==> config.mk <==
export PLATFORM = asap7
export DESIGN_NAME = viterbi_traceback_unit
export DESIGN_NICKNAME = d
export VERILOG_FILES = /design/src/rtl/viterbi_pkg.sv /design/src/rtl/viterbi_traceback_unit_best_state_sel.sv /design/src/rtl/viterbi_traceback_unit.sv
export SDC_FILE = /design/constraint.sdc
export NUM_CORES = 1
export LEC_CHECK = 0
export ABC_CLOCK_PERIOD_IN_PS = 610
export BUFFER_PORTS_ARGS = -buffer_cell BUFx4_ASAP7_75t_R
export CAP_MARGIN = 20
export CORE_MARGIN = 1
export CORE_UTILIZATION = 63
export CORNER = TC
export CTS_CLUSTER_SIZE = 16
export DETAILED_ROUTE_END_ITERATION = 10
export PLACE_DENSITY = 0.78
export SLEW_MARGIN = 20
export SYNTH_ARGS = -nofsm -noshare
export SYNTH_HDL_FRONTEND = slang
export SYNTH_SLANG_ARGS = --single-unit
==> constraint.sdc <==
# times in ps, capacitances in fF
create_clock -name clk_i -period 610 [get_ports clk_i]
set_clock_uncertainty 10 [all_clocks]
set_input_delay 122 -clock clk_i [delete_from_list [all_inputs] [get_ports clk_i]]
set_output_delay 122 -clock clk_i [all_outputs]
set_load 1 [all_outputs]
==> src/rtl/viterbi_pkg.sv <==
// Shared types and trellis helpers for the 4-state (K=3, rate-1/2) Viterbi decoder.
// State encoding is {u_t, u_t-1}; decision bit n selects the odd predecessor of state n.
package viterbi_pkg;

    localparam int unsigned NUM_STATES   = 4;
    localparam int unsigned PM_W_DEFAULT = 8;

    typedef logic [1:0]              state_t;
    typedef logic [NUM_STATES-1:0]   dec_t;
    typedef logic [PM_W_DEFAULT-1:0] pm_t;

    typedef enum logic [1:0] {
        StFill,
        StTrace,
        StOutput
    } fsm_state_e;

    function automatic state_t prev_state(state_t n, dec_t d);
        return {n[0], d[n]};
    endfunction

endpackage

==> src/rtl/viterbi_traceback_unit_best_state_sel.sv <==
// Combinational 4-way unsigned argmin over path metrics.
// Ties resolve to the lowest state index.
module best_state_sel
    import viterbi_pkg::*;
#(
    parameter int unsigned PM_W = 8
) (
    input  logic [PM_W-1:0] pm0_i,
    input  logic [PM_W-1:0] pm1_i,
    input  logic [PM_W-1:0] pm2_i,
    input  logic [PM_W-1:0] pm3_i,
    output state_t          best_o
);

    logic [PM_W-1:0] min01;
    logic [PM_W-1:0] min23;
    state_t          idx01;
    state_t          idx23;

    // Strict less-than everywhere so an equal metric never displaces a lower index.
    always_comb begin
        idx01  = (pm1_i < pm0_i) ? 2'd1 : 2'd0;
        min01  = (pm1_i < pm0_i) ? pm1_i : pm0_i;
        idx23  = (pm3_i < pm2_i) ? 2'd3 : 2'd2;
        min23  = (pm3_i < pm2_i) ? pm3_i : pm2_i;
        best_o = (min23 < min01) ? idx23 : idx01;
    end

endmodule

==> src/rtl/viterbi_traceback_unit.sv <==
// Survivor memory and traceback for the 4-state Viterbi decoder: buffers one frame of
// decisions, traces back from the best final state, then streams bits in forward order.
module viterbi_traceback_unit
    import viterbi_pkg::*;
#(
    parameter int unsigned MAX_LEN = 64,
    parameter int unsigned PM_W    = 8
) (
    input  logic            clk_i,
    input  logic            rst_i,
    input  logic            dec_valid_i,
    output logic            dec_ready_o,
    input  logic [3:0]      dec_bits_i,
    input  logic            dec_last_i,
    input  logic [PM_W-1:0] pm_s0_i,
    input  logic [PM_W-1:0] pm_s1_i,
    input  logic [PM_W-1:0] pm_s2_i,
    input  logic [PM_W-1:0] pm_s3_i,
    output logic            out_valid_o,
    input  logic            out_ready_i,
    output logic            out_bit_o,
    output logic            out_last_o,
    output logic            busy_o
);

    localparam int unsigned AW = $clog2(MAX_LEN);
    localparam int unsigned LW = AW + 1;

    fsm_state_e         state_q, state_d;
    logic [AW-1:0]      wr_ptr_q, wr_ptr_d;
    logic [AW-1:0]      idx_q, idx_d;
    logic [AW-1:0]      rd_ptr_q, rd_ptr_d;
    logic [LW-1:0]      len_q, len_d;
    state_t             st_q, st_d;
    logic [MAX_LEN-1:0] bitbuf_q, bitbuf_d;
    dec_t               mem_q [MAX_LEN];
    logic               dec_we;
    logic               last_bit;
    state_t             best_state;

    best_state_sel #(
        .PM_W (PM_W)
    ) u_best_state_sel (
        .pm0_i  (pm_s0_i),
        .pm1_i  (pm_s1_i),
        .pm2_i  (pm_s2_i),
        .pm3_i  (pm_s3_i),
        .best_o (best_state)
    );

    always_comb begin
        state_d     = state_q;
        wr_ptr_d    = wr_ptr_q;
        idx_d       = idx_q;
        rd_ptr_d    = rd_ptr_q;
        len_d       = len_q;
        st_d        = st_q;
        bitbuf_d    = bitbuf_q;
        dec_we      = 1'b0;
        last_bit    = 1'b0;
        dec_ready_o = 1'b0;
        out_valid_o = 1'b0;
        out_bit_o   = 1'b0;
        out_last_o  = 1'b0;
        busy_o      = 1'b0;

        unique case (state_q)
            StFill: begin
                dec_ready_o = 1'b1;
                if (dec_valid_i) begin
                    dec_we   = 1'b1;
                    wr_ptr_d = wr_ptr_q + AW'(1);
                    // A full memory forces termination; the beat that fills it is kept.
                    if (dec_last_i || (wr_ptr_q == AW'(MAX_LEN - 1))) begin
                        len_d   = LW'(wr_ptr_q) + LW'(1);
                        idx_d   = wr_ptr_q;
                        st_d    = best_state;
                        state_d = StTrace;
                    end
                end
            end

            StTrace: begin
                busy_o          = 1'b1;
                bitbuf_d[idx_q] = st_q[1];
                st_d            = prev_state(st_q, mem_q[idx_q]);
                idx_d           = idx_q - AW'(1);
                if (idx_q == '0) begin
                    rd_ptr_d = '0;
                    state_d  = StOutput;
                end
            end

            StOutput: begin
                busy_o      = 1'b1;
                out_valid_o = 1'b1;
                out_bit_o   = bitbuf_q[rd_ptr_q];
                last_bit    = (LW'(rd_ptr_q) == (len_q - LW'(1)));
                out_last_o  = last_bit;
                if (out_ready_i) begin
                    if (last_bit) begin
                        rd_ptr_d = '0;
                        wr_ptr_d = '0;
                        state_d  = StFill;
                    end else begin
                        rd_ptr_d = rd_ptr_q + AW'(1);
                    end
                end
            end

            default: state_d = StFill;
        endcase
    end

    always_ff @(posedge clk_i) begin
        if (rst_i) begin
            state_q  <= StFill;
            wr_ptr_q <= '0;
            idx_q    <= '0;
            rd_ptr_q <= '0;
            len_q    <= '0;
            st_q     <= '0;
            bitbuf_q <= '0;
        end else begin
            state_q  <= state_d;
            wr_ptr_q <= wr_ptr_d;
            idx_q    <= idx_d;
            rd_ptr_q <= rd_ptr_d;
            len_q    <= len_d;
            st_q     <= st_d;
            bitbuf_q <= bitbuf_d;
        end
    end

    // Decision memory is a plain register file with no reset.
    always_ff @(posedge clk_i) begin
        if (dec_we) begin
            mem_q[wr_ptr_q] <= dec_bits_i;
        end
    end

endmodule

==> implementation parameters, run 1 <==
Parameter                              Value

STA
  Pin slew with the least headroom to its limit ... 163.0 ps
  Fmax ... 1696 MHz
  RSZ-0062 raised after global routing ... false
  Clock period minus final worst setup slack ... 589.7 ps
  Period Utilization, post-route ... 96.67%
  Relative max-transition margin ... 49.06%
  Setup violation total in the final timing report ... 0
  Number of max-slew violations in the final report ... 0
  Final Hold Violating Endpoints ... 0
  Total negative slack ... 0 ps

Clock network
  Number of buffers on the longest clock path ... 3
  Number of sinks handled by clock tree synthesis ... 355
  Count of hold-fix buffers inserted at cts ... 0
  Clock tree root buffer cell ... BUFx4_ASAP7_75t_R
  Resize count post-CTS ... 0
  Latest clock arrival within the worst-skew pair ... 102 ps
  TritonCTS clock tree ... done
  Max H-tree Level ... 2
  Clock buffers created by TritonCTS ... 43
  Clock transition at path regs ... 15 ps
  Post-CTS setup buffers ... 0

Logic synthesis
  Post-Syn Area per Cell ... 0.1237 µm²
  Number of warnings printed during yosys synthesis ... 1
  Sequential share of the synthesized area ... 38.45%
  Fraction of registers with async set/reset ... 0%
  Count of different cell masters after synthesis ... 43
  Cells taking the most area after synthesis ... DFFHQNx1_ASAP7_75t_R 38%, AO21x1_ASAP7_75t_R 14%, NOR2x1_ASAP7_75t_R 7.3%, AND2x2_ASAP7_75t_R 5.5%, NAND2x1_ASAP7_75t_R 5.1%
  Flip-flop cell with the highest count after synthesis ... DFFHQNx1_ASAP7_75t_R
  Synthesized cell area ... 269.2 µm²
  Number of synthesized register bits ... 355
  Top cell type by total area after synthesis ... DFFHQNx1_ASAP7_75t_R
  Post-Syn Nets ... 2218
  Post-synthesis cell count ... 2177
  Top cell type's share of synthesized area ... 38.45%

Critical path
  Type of destination of the critical path ... primary output
  Worst R2R End ... st_q[0]$_SDFFE_PP0P_
  Data arrival time of the critical path ... 458 ps
  R2R Setup Slk ... 92 ps
  Maximum fanout encountered on the critical timing path ... 15
  Crit Path Category ... register to primary output
  Data required time of the critical path ... 478 ps
  Type of element launching the critical path ... register
  Number of cells on the worst reg-to-reg path ... 11

Cells and area
  Synth-to-Final Area Change ... 3.634%
  Post-layout nets ... 2178
  Share of layout cells above drive strength 1 ... 25.90%
  N_diodes ... 0

Detailed routing
  Drt total wl ... 5607 µm
  Per-cell routed wire length ... 2.423 µm
  Iter 0 DRT Violations ... 479
  Via-per-instance ratio ... 8.152
  Final antenna-violating net count ... 0
  Drt first pass iters ... 4
  Drt drc ... 0
  Vias after detailed routing ... 18860

Die
  Die width ... 22.67 µm
  Initial standard-cell utilization of the core ... 63.60%
  Number of core rows ... 76
  Core Box Area ... 423.3 µm²
  Top Ports ... 46
  Floorplan die height ... 22.67 µm
  Area of the die ... 514.0 µm²

Min path
  Class of the worst hold path ... register to register
  Worst-case hold path end point ... mem_q[39][2]$_DFFE_PP_
  Start point of the worst min-delay path ... mem_q[39][2]$_DFFE_PP_
  Number of cells on the worst hold path ... 1

Power and ir drop
  Largest vdd supply drop ... 0.002089 V
  PnR Total Power ... 0.001546 W
  P_leak ... 275.2 nW
  Areal power density over the cells ... 5540 nW/µm²

Global route
  Via count of the first global-routing pass ... 17150
  Wire length of the first global-routing pass ... 8775 µm
  Global-route congestion overflow total ... 0
  Largest net degree at the start of global routing ... 99
  Global-route total usage across every layer ... 13.11%

Placed design
  Final HPWL from detailed placement ... 3538 µm
  Routability cong. ... 0.5648
  Number of buffers inserted by port buffering ... 45

Run status
  Status ... complete, no violations

Run
  Max-cap violation count ... 0
Yosys cell counts, types with 17 or more instances:
library cell	n
OAI21x1_ASAP7_75t_R	38
INVx1_ASAP7_75t_R	116
AND3x1_ASAP7_75t_R	82
BUFx2_ASAP7_75t_R	142
AO21x1_ASAP7_75t_R	417
DFFHQNx1_ASAP7_75t_R	355
OA21x2_ASAP7_75t_R	68
OA211x2_ASAP7_75t_R	101
OR3x1_ASAP7_75t_R	94
AOI21x1_ASAP7_75t_R	62
OR2x2_ASAP7_75t_R	41
AND2x2_ASAP7_75t_R	170
NOR2x1_ASAP7_75t_R	225
NAND2x1_ASAP7_75t_R	158
AO221x1_ASAP7_75t_R	17
per-layer routing:
| metal | up-vias | GRT usage, % | wire (µm) |
|---|---|---|---|
| M3 | 1168 | 25.98 | 2669 |
| M6 | 0 | 0 | 0 |
| M4 | 111 | 2.856 | 634 |
| M2 | 10230 | 32.79 | 2190 |
| M7 | - | 0 | 0 |
| M1 | 7353 | - | - |
| M5 | 0 | 2.175 | 113 |
area by class of cell:
type                       count  area [µm²]
fill                        2211       144.3
clock buffer                  67       9.477
clock inverter                 3      0.2187
inverter                     118       5.278
multi-input combinational   1556       149.4
timing repair buffer          63       6.576
sequential                   355       103.6
tap                          152       4.432
state kept, by name, summed over array words and instances, names as in the netlist, named ones only:
signal    count
len_q         7
mem_q       256
st_q          2
state_q       2
rd_ptr_q      6
wr_ptr_q      6
idx_q         6
bitbuf_q     64
worst max-delay path by stage:
stage,startpoint,to,slack (ps),depth (start not counted)
5_1_grt,rd_ptr_q[0]$_SDFFE_PP0P_,out_bit_o,3,10
6_report,rd_ptr_q[0]$_SDFFE_PP0P_,out_bit_o,20,10
3_5_place_dp,pm_s1_i[6],st_q[1]$_SDFFE_PP0P_,49,12
3_3_place_gp,pm_s2_i[6],st_q[1]$_SDFFE_PP0P_,57,12
2_1_floorplan,pm_s2_i[6],st_q[1]$_SDFFE_PP0P_,106,11
4_1_cts,rd_ptr_q[0]$_SDFFE_PP0P_,out_bit_o,8,11
worst max-delay path, stage by stage (launching register included):
cell	delay, ps
DFFHQNx2_ASAP7_75t_R	59
INVx1_ASAP7_75t_R	55
AO21x1_ASAP7_75t_R	39
OA21x2_ASAP7_75t_R	24
OA21x2_ASAP7_75t_R	18
OR3x1_ASAP7_75t_R	32
OA211x2_ASAP7_75t_R	38
OR3x1_ASAP7_75t_R	30
INVx1_ASAP7_75t_R	9
OA21x2_ASAP7_75t_R	22
BUFx4_ASAP7_75t_R	25
layout by cell type, fill, tap and decap left out, drive strengths merged:
| master | Yosys | routed |
|---|---|---|
| INV | 118 | 121 |
| AND2 | 173 | 173 |
| NAND2 | 158 | 158 |
| BUF | 148 | 130 |
| DFFHQN | 355 | 355 |
| OA221 | 1 | 1 |
| AND5 | 2 | 2 |
| AND3 | 82 | 82 |
| AO32 | 4 | 4 |
| OR3 | 94 | 94 |
| OA211 | 101 | 101 |
| AO31 | 5 | 5 |
| AND4 | 10 | 10 |
| OA21 | 68 | 68 |
| OR4 | 2 | 2 |
| AO221 | 17 | 17 |
| AO33 | 1 | 1 |
| NOR2 | 225 | 225 |
| AOI211 | 6 | 6 |
| OR2 | 42 | 42 |
| OAI22 | 15 | 15 |
| XNOR2 | 14 | 14 |
| AOI221 | 2 | 2 |
| MAJ | 3 | 3 |
| OA222 | 3 | 3 |
| XOR2 | 6 | 6 |
| OR5 | 1 | 1 |
| AO22 | 1 | 1 |
| OAI21 | 38 | 38 |
| AO21 | 417 | 417 |
| AOI21 | 62 | 62 |
| AO211 | 2 | 2 |
| NOR3 | 1 | 1 |
through the flow:
stage	instances	area [µm²]	utilization [%]	hold slack, ps	setup WS, ps
after floorplan	2177	269.2	-	41.40	105.8
after global placement	2244	269.2	63.61	42.71	56.54
after detailed placement	2244	269.2	63.61	43.49	48.76
after CTS	2314	278.9	65.90	43.63	7.999
after global routing	2314	279.0	65.91	45.00	2.859
final	2314	279.0	65.91	43.36	20.32
cells by family after synthesis:
kind of cell / Yosys count / share of synthesized area (%)
AO/OA/AOI/OAI: 743 / 28.28
XOR/XNOR: 20 / 1.197
adder cells (fa/ha/maj): 3 / 0.1571
buffers and inverters: 266 / 6.038
flip-flops: 355 / 38.45
AND/OR/NAND/NOR: 790 / 25.88
power breakdown:
group | leakage [nW] | internal, W | switching [W] | total, W
logic | 186 | 0.000129 | 0.000138 | 0.000267
clock network | 12.5 | 0.000285 | 0.000242 | 0.000527
registers | 76.6 | 0.000731 | 0.0000204 | 0.000752
total | 275 | 0.00114 | 0.000401 | 0.00155
No activity file was read; power rests on OpenSTA's default activity.
==> inputs of run 2 (changes only) <==
- CORE_ASPECT_RATIO: unset -> 0.8
==> implementation parameters, run 2 (same netlist as run 1, synthesis figures left out) <==
Parameter                              Value

Cells and area
  Largest registers ... mem_q x256, bitbuf_q x64, len_q x7
  Finished Core Util ... 65.77% (-0.15 points)
  Flip-flop count of the largest register, all copies and words added ... 256 (unchanged)
  Register area ... 103.6 µm² (unchanged)
  Synth-to-Final Area Change ... 3.417%
  Post-layout nets ... 2163 (-0.69%)
  Register with the most flip-flops ... mem_q
  N_diodes ... 0 (unchanged)
  Most frequent standard cell in the layout excluding fill and tap cells ... AO21x1_ASAP7_75t_R
  Fill count ... 2202 (-0.41%)
  Area of combinational cells with multiple inputs ... 149.4 µm² (unchanged)
  Share of layout cells above drive strength 1 ... 24.82% (-1.1 points)
  Highest-count cells in the layout ignoring fill and taps ... 417 x AO21x1_ASAP7_75t_R, 352 x DFFHQNx1_ASAP7_75t_R, 225 x NOR2x1_ASAP7_75t_R, 170 x AND2x2_ASAP7_75t_R, 158 x NAND2x1_ASAP7_75t_R

Detailed routing
  Iter 0 DRT Violations ... 446 (-6.9%)
  Via-per-instance ratio ... 8.352 (+2.5%)
  Drt total wl ... 5631 µm (+0.43%)
  Vias after detailed routing ... 18930 (+0.37%)
  Drt first pass iters ... 4 (unchanged)
  Per-cell routed wire length ... 2.484 µm (+2.5%)
  Final antenna-violating net count ... 0 (unchanged)
  Drt drc ... 0 (unchanged)

Die
  Number of core rows ... 68 (-11%)
  Top Ports ... 46 (unchanged)
  Core Box Area ... 423.3 µm² (about the same)
  Floorplan die height ... 20.49 µm (-9.6%)
  Die width ... 25.11 µm (+11%)
  Area of the die ... 514.5 µm² (+0.10%)
  Initial standard-cell utilization of the core ... 63.59% (about the same)

Critical path
  Type of destination of the critical path ... primary output
  Number of cells on the worst reg-to-reg path ... 12 (+1)
  Data arrival time of the critical path ... 466 ps (+9 ps)
  Type of element launching the critical path ... register
  Data required time of the critical path ... 478 ps (about the same)
  Crit Path Category ... register to primary output
  Maximum fanout encountered on the critical timing path ... 53 (+38)

Global route
  Largest net degree at the start of global routing ... 81 (-18%)
  Wire length of the first global-routing pass ... 8703 µm (-0.82%)
  Via count of the first global-routing pass ... 16800 (-2.0%)
  Global-route congestion overflow total ... 0 (unchanged)
  Global-route total usage across every layer ... 12.92% (-0.19 points)

STA
  Total negative slack ... 0 ps (unchanged)
  Pin slew with the least headroom to its limit ... 247.8 ps (+84.75 ps)
  Relative max-transition margin ... 22.57% (-26 points)
  Fmax ... 1671 MHz (-1.4%)
  Setup violation total in the final timing report ... 0 (unchanged)
  Final Hold Violating Endpoints ... 0 (unchanged)
  Clock period minus final worst setup slack ... 598.3 ps (+8.649 ps)
  Period Utilization, post-route ... 98.09% (+1.4 points)
  RSZ-0062 raised after global routing ... false
  Number of max-slew violations in the final report ... 0 (unchanged)

Power and ir drop
  Largest vdd supply drop ... 0.003312 V (+59%)
  P_leak ... 277.2 nW (+0.73%)
  Areal power density over the cells ... 5641 nW/µm² (+1.8%)

Run
  Max-cap violation count ... 0 (unchanged)

Clock network
  Post-CTS setup buffers ... 0 (unchanged)
  Number of buffers on the longest clock path ... 3 (unchanged)
  Count of hold-fix buffers inserted at cts ... 0 (unchanged)
  Number of sinks handled by clock tree synthesis ... 355 (unchanged)
  Resize count post-CTS ... 0 (unchanged)
  TritonCTS clock tree ... done
  Clock tree root buffer cell ... BUFx8_ASAP7_75t_R
  Clock buffers created by TritonCTS ... 26 (-40%)
  Clock transition at path regs ... 15 ps (about the same)
  Latest clock arrival within the worst-skew pair ... 98 ps (-5 ps)
  Max H-tree Level ... 1 (-1)

Run status
  Status ... complete, no violations

Min path
  Number of cells on the worst hold path ... 1 (unchanged)
  Class of the worst hold path ... register to register

Placed design
  Final HPWL from detailed placement ... 3669 µm (+3.7%)
  Number of buffers inserted by port buffering ... 45 (unchanged)
  Routability cong. ... 0.5846 (+3.5%)
run 2: cell types whose count changed in the layout (fill, tap and decap cells not counted):
cell                      delta
BUFx10_ASAP7_75t_R           -3
BUFx8_ASAP7_75t_R           -35
BUFx3_ASAP7_75t_R            -1
BUFx4f_ASAP7_75t_R           -7
BUFx16f_ASAP7_75t_R         +24
BUFx2_ASAP7_75t_R            -6
CKINVDCx9p33_ASAP7_75t_R     +1
BUFx6f_ASAP7_75t_R           +4
INVx3_ASAP7_75t_R            -3
BUFx4_ASAP7_75t_R            -5
run 2: area by class of cell:
class	instances	area share (%)
clock buffers	36	3.189
flip-flops and latches	355	37.20
inverters	118	1.896
multi-input cells	1556	53.68
well taps	136	1.424
clock inverters	1	0.1466
repair buffers	65	2.466
run 2: routing by layer:
layer / vias to the layer above / GRT usage, % / wire [µm]
M7: - / 0 / 0
M3: 1238 / 25.18 / 2589
M4: 83 / 2.942 / 706
M5: 0 / 1.670 / 99
M1: 7306 / - / -
M2: 10310 / 32.98 / 2236
M6: 0 / 0 / 0
run 2: path summary, 6_finish.rpt:
check | slack [ps] | startpoint | to
hold reg to reg | 43 | mem_q[39][1]$_DFFE_PP_ | mem_q[39][1]$_DFFE_PP_
setup reg to reg | 51 | register | st_q[0]$_SDFFE_PP0P_
setup / recovery | 12 | rd_ptr_q[0]$_SDFFE_PP0P_ | out_bit_o
hold / removal | 43 | mem_q[39][1]$_DFFE_PP_ | mem_q[39][1]$_DFFE_PP_
run 2: where the power goes:
part           switching [W]  internal [W]  total, W
clock network       0.000248      0.000301  0.000550
registers          0.0000224      0.000733  0.000755
logic               0.000136      0.000130  0.000266
total               0.000406       0.00116   0.00157
run 2: stage by stage:
stage | total power [W] | setup WS (ps) | cells | cell area (µm²) | hold WS, ps
final | 0.001570 | 11.67 | 2267 | 278.4 | 42.93
after detailed placement | 0.001038 | 50.41 | 2230 | 269.1 | 43.49
after CTS | 0.001571 | 19.33 | 2267 | 278.4 | 43.55
after global placement | 0.001035 | 57.03 | 2228 | 268.8 | 42.78
after global routing | 0.001603 | 3.574 | 2267 | 278.4 | 44.07
after floorplan | 0.001005 | 105.8 | 2177 | 269.2 | 41.40
run 2: worst max-delay path: stages, from the launching register on:
cell                  delay (ps)
DFFHQNx2_ASAP7_75t_R          63
BUFx6f_ASAP7_75t_R            34
AND2x2_ASAP7_75t_R            42
AO21x1_ASAP7_75t_R            23
OA21x2_ASAP7_75t_R            24
OA21x2_ASAP7_75t_R            18
OR3x1_ASAP7_75t_R             33
AND3x1_ASAP7_75t_R            19
OR3x1_ASAP7_75t_R             30
INVx1_ASAP7_75t_R             10
OA21x2_ASAP7_75t_R            21
BUFx4_ASAP7_75t_R             23
==> inputs of run 3 (changes only) <==
- SETUP_SLACK_MARGIN: unset -> 15.0
==> implementation parameters, run 3 (same netlist as run 1, synthesis figures left out) <==
Parameter                              Value

Clock network
  Number of buffers on the longest clock path ... 3 (unchanged)
  Number of sinks handled by clock tree synthesis ... 355 (unchanged)
  Post-CTS setup buffers ... 0 (unchanged)
  Clock buffers created by TritonCTS ... 26 (unchanged)
  Max H-tree Level ... 1 (unchanged)
  Latest clock arrival within the worst-skew pair ... 98 ps (about the same)
  Clock tree root buffer cell ... BUFx8_ASAP7_75t_R
  Count of hold-fix buffers inserted at cts ... 0 (unchanged)
  TritonCTS clock tree ... done
  Clock transition at path regs ... 15 ps (about the same)

Cells and area
  Most frequent standard cell in the layout excluding fill and tap cells ... AO21x1_ASAP7_75t_R
  Flip-flop count of the largest register, all copies and words added ... 256 (unchanged)
  Post-layout nets ... 2163 (unchanged)
  Final std cell area, no fill ... 278.5 µm² (about the same)
  Largest registers ... mem_q x256, bitbuf_q x64, len_q x7
  Register with the most flip-flops ... mem_q
  Synth-to-Final Area Change ... 3.460% (about the same)
  Finished Core Util ... 65.79% (about the same)
  N_diodes ... 0 (unchanged)
  Share of layout cells above drive strength 1 ... 24.82% (unchanged)
  Highest-count cells in the layout ignoring fill and taps ... 417 x AO21x1_ASAP7_75t_R, 352 x DFFHQNx1_ASAP7_75t_R, 225 x NOR2x1_ASAP7_75t_R, 169 x AND2x2_ASAP7_75t_R, 158 x NAND2x1_ASAP7_75t_R

Global route
  Global-route congestion overflow total ... 0 (unchanged)
  Via count of the first global-routing pass ... 16800 (unchanged)
  Largest net degree at the start of global routing ... 81 (unchanged)
  Wire length of the first global-routing pass ... 8703 µm (unchanged)
  Global-route total usage across every layer ... 12.92% (unchanged)

Run
  Max-cap violation count ... 0 (unchanged)

STA
  Total negative slack ... 0 ps (unchanged)
  Clock period minus final worst setup slack ... 601.5 ps (+3.177 ps)
  Period Utilization, post-route ... 98.61% (+0.52 points)
  Relative max-transition margin ... 26.47% (+3.9 points)
  Final Hold Violating Endpoints ... 0 (unchanged)
  Fmax ... 1662 MHz (-0.53%)
  Pin slew with the least headroom to its limit ... 235.3 ps (-12.48 ps)
  Setup violation total in the final timing report ... 0 (unchanged)
  Number of max-slew violations in the final report ... 0 (unchanged)
  RSZ-0062 raised after global routing ... false

Run status
  Status ... complete, no violations

Critical path
  R2R Setup Slk ... 53 ps (+2 ps)
  Type of element launching the critical path ... register
  Number of cells on the worst reg-to-reg path ... 12 (unchanged)
  Worst R2R End ... st_q[0]$_SDFFE_PP0P_
  Data required time of the critical path ... 478 ps (about the same)
  Capturing element of the worst setup path ... out_bit_o
  Maximum fanout encountered on the critical timing path ... 53 (unchanged)
  Data arrival time of the critical path ... 470 ps (+3 ps)
  Critical Path Start ... rd_ptr_q[0]$_SDFFE_PP0P_
  Crit Path Category ... register to primary output
  Type of destination of the critical path ... primary output

Die
  Core Box Area ... 423.3 µm² (unchanged)
  Number of core rows ... 68 (unchanged)
  Die width ... 25.11 µm (unchanged)
  Initial standard-cell utilization of the core ... 63.59% (unchanged)
  Top Ports ... 46 (unchanged)
  Floorplan die height ... 20.49 µm (unchanged)
  Area of the die ... 514.5 µm² (unchanged)

Detailed routing
  Via-per-instance ratio ... 8.391 (+0.47%)
  Vias after detailed routing ... 19020 (+0.47%)
  Final antenna-violating net count ... 0 (unchanged)
  Drt first pass iters ... 4 (unchanged)
  Per-cell routed wire length ... 2.485 µm (about the same)
  Iter 0 DRT Violations ... 502 (+13%)
  Drt total wl ... 5633 µm (about the same)
  Drt drc ... 0 (unchanged)

Power and ir drop
  P_leak ... 277.5 nW (+0.12%)
  Largest vdd supply drop ... 0.003309 V (about the same)
  Areal power density over the cells ... 5639 nW/µm² (about the same)

Placed design
  Number of buffers inserted by port buffering ... 45 (unchanged)
  Routability cong. ... 0.5846 (unchanged)
  Final HPWL from detailed placement ... 3669 µm (unchanged)
  Area after detailed placement ... 269.1 µm² (unchanged)

Min path
  Class of the worst hold path ... register to register
## run 3: per-layer routing
layer	vias up	global-route usage, %	wire length [µm]
M4	77	2.942	708
M2	10350	32.98	2239
M5	0	1.670	95
M6	0	0	0
M3	1286	25.18	2591
M1	7306	-	-
M7	-	0	0
## run 3: timing repair
action                                 in CTS  in global routing
endpoints found under the hold margin       0                  0
resized for setup                           0                  3
setup endpoints to repair                   0                  1
## run 3: worst min-delay path by stage
stage	start	to	slack [ps]	depth (start not counted)
after floorplan	mem_q[55][0]$_DFFE_PP_	mem_q[55][0]$_DFFE_PP_	41	1
after global placement	mem_q[19][3]$_DFFE_PP_	mem_q[19][3]$_DFFE_PP_	43	1
after detailed placement	mem_q[39][1]$_DFFE_PP_	mem_q[39][1]$_DFFE_PP_	43	1
after CTS	mem_q[39][1]$_DFFE_PP_	mem_q[39][1]$_DFFE_PP_	44	1
after global routing	mem_q[39][1]$_DFFE_PP_	mem_q[39][1]$_DFFE_PP_	44	1
final	mem_q[39][1]$_DFFE_PP_	mem_q[39][1]$_DFFE_PP_	43	1
## run 3: where the power goes
| part | internal (W) | leakage (nW) | switching (W) | total (W) |
|---|---|---|---|---|
| clock network | 0.000301 | 13.9 | 0.000248 | 0.000549 |
| logic | 0.000130 | 187 | 0.000136 | 0.000266 |
| registers | 0.000732 | 76.6 | 0.0000225 | 0.000755 |
| total | 0.00116 | 278 | 0.000406 | 0.00157 |
## run 3: stage by stage
stage          hold slack [ps]  worst slack (ps)  std cells  power (W)
2_1_floorplan            41.40             105.8       2177   0.001005
3_3_place_gp             42.78             57.03       2228   0.001035
3_5_place_dp             43.49             50.41       2230   0.001038
4_1_cts                  43.55             19.33       2267   0.001571
5_1_grt                  44.07             15.30       2267   0.001604
6_report                 42.93             8.494       2267   0.001571
## run 3: area by class of cell
class / instances / area, µm²
Clock buffer: 36 / 8.879
Clock inverter: 1 / 0.4082
Multi-Input combinational cell: 1556 / 149.5
Tap cell: 136 / 3.966
Inverter: 118 / 5.278
Timing Repair Buffer: 65 / 6.926
Fill cell: 2201 / 144.8
Sequential cell: 355 / 103.6
## run 3: critical path, stage by stage (launching register included)
cell and delay (ps):
DFFHQNx2_ASAP7_75t_R 63, BUFx10_ASAP7_75t_R 35, AND2x4_ASAP7_75t_R 40, AO21x1_ASAP7_75t_R 23, OA21x2_ASAP7_75t_R 24, OA21x2_ASAP7_75t_R 19, OR3x1_ASAP7_75t_R 33, AND3x1_ASAP7_75t_R 19
OR3x1_ASAP7_75t_R 30, INVx1_ASAP7_75t_R 10, OA21x2_ASAP7_75t_R 21, BUFx4_ASAP7_75t_R 23
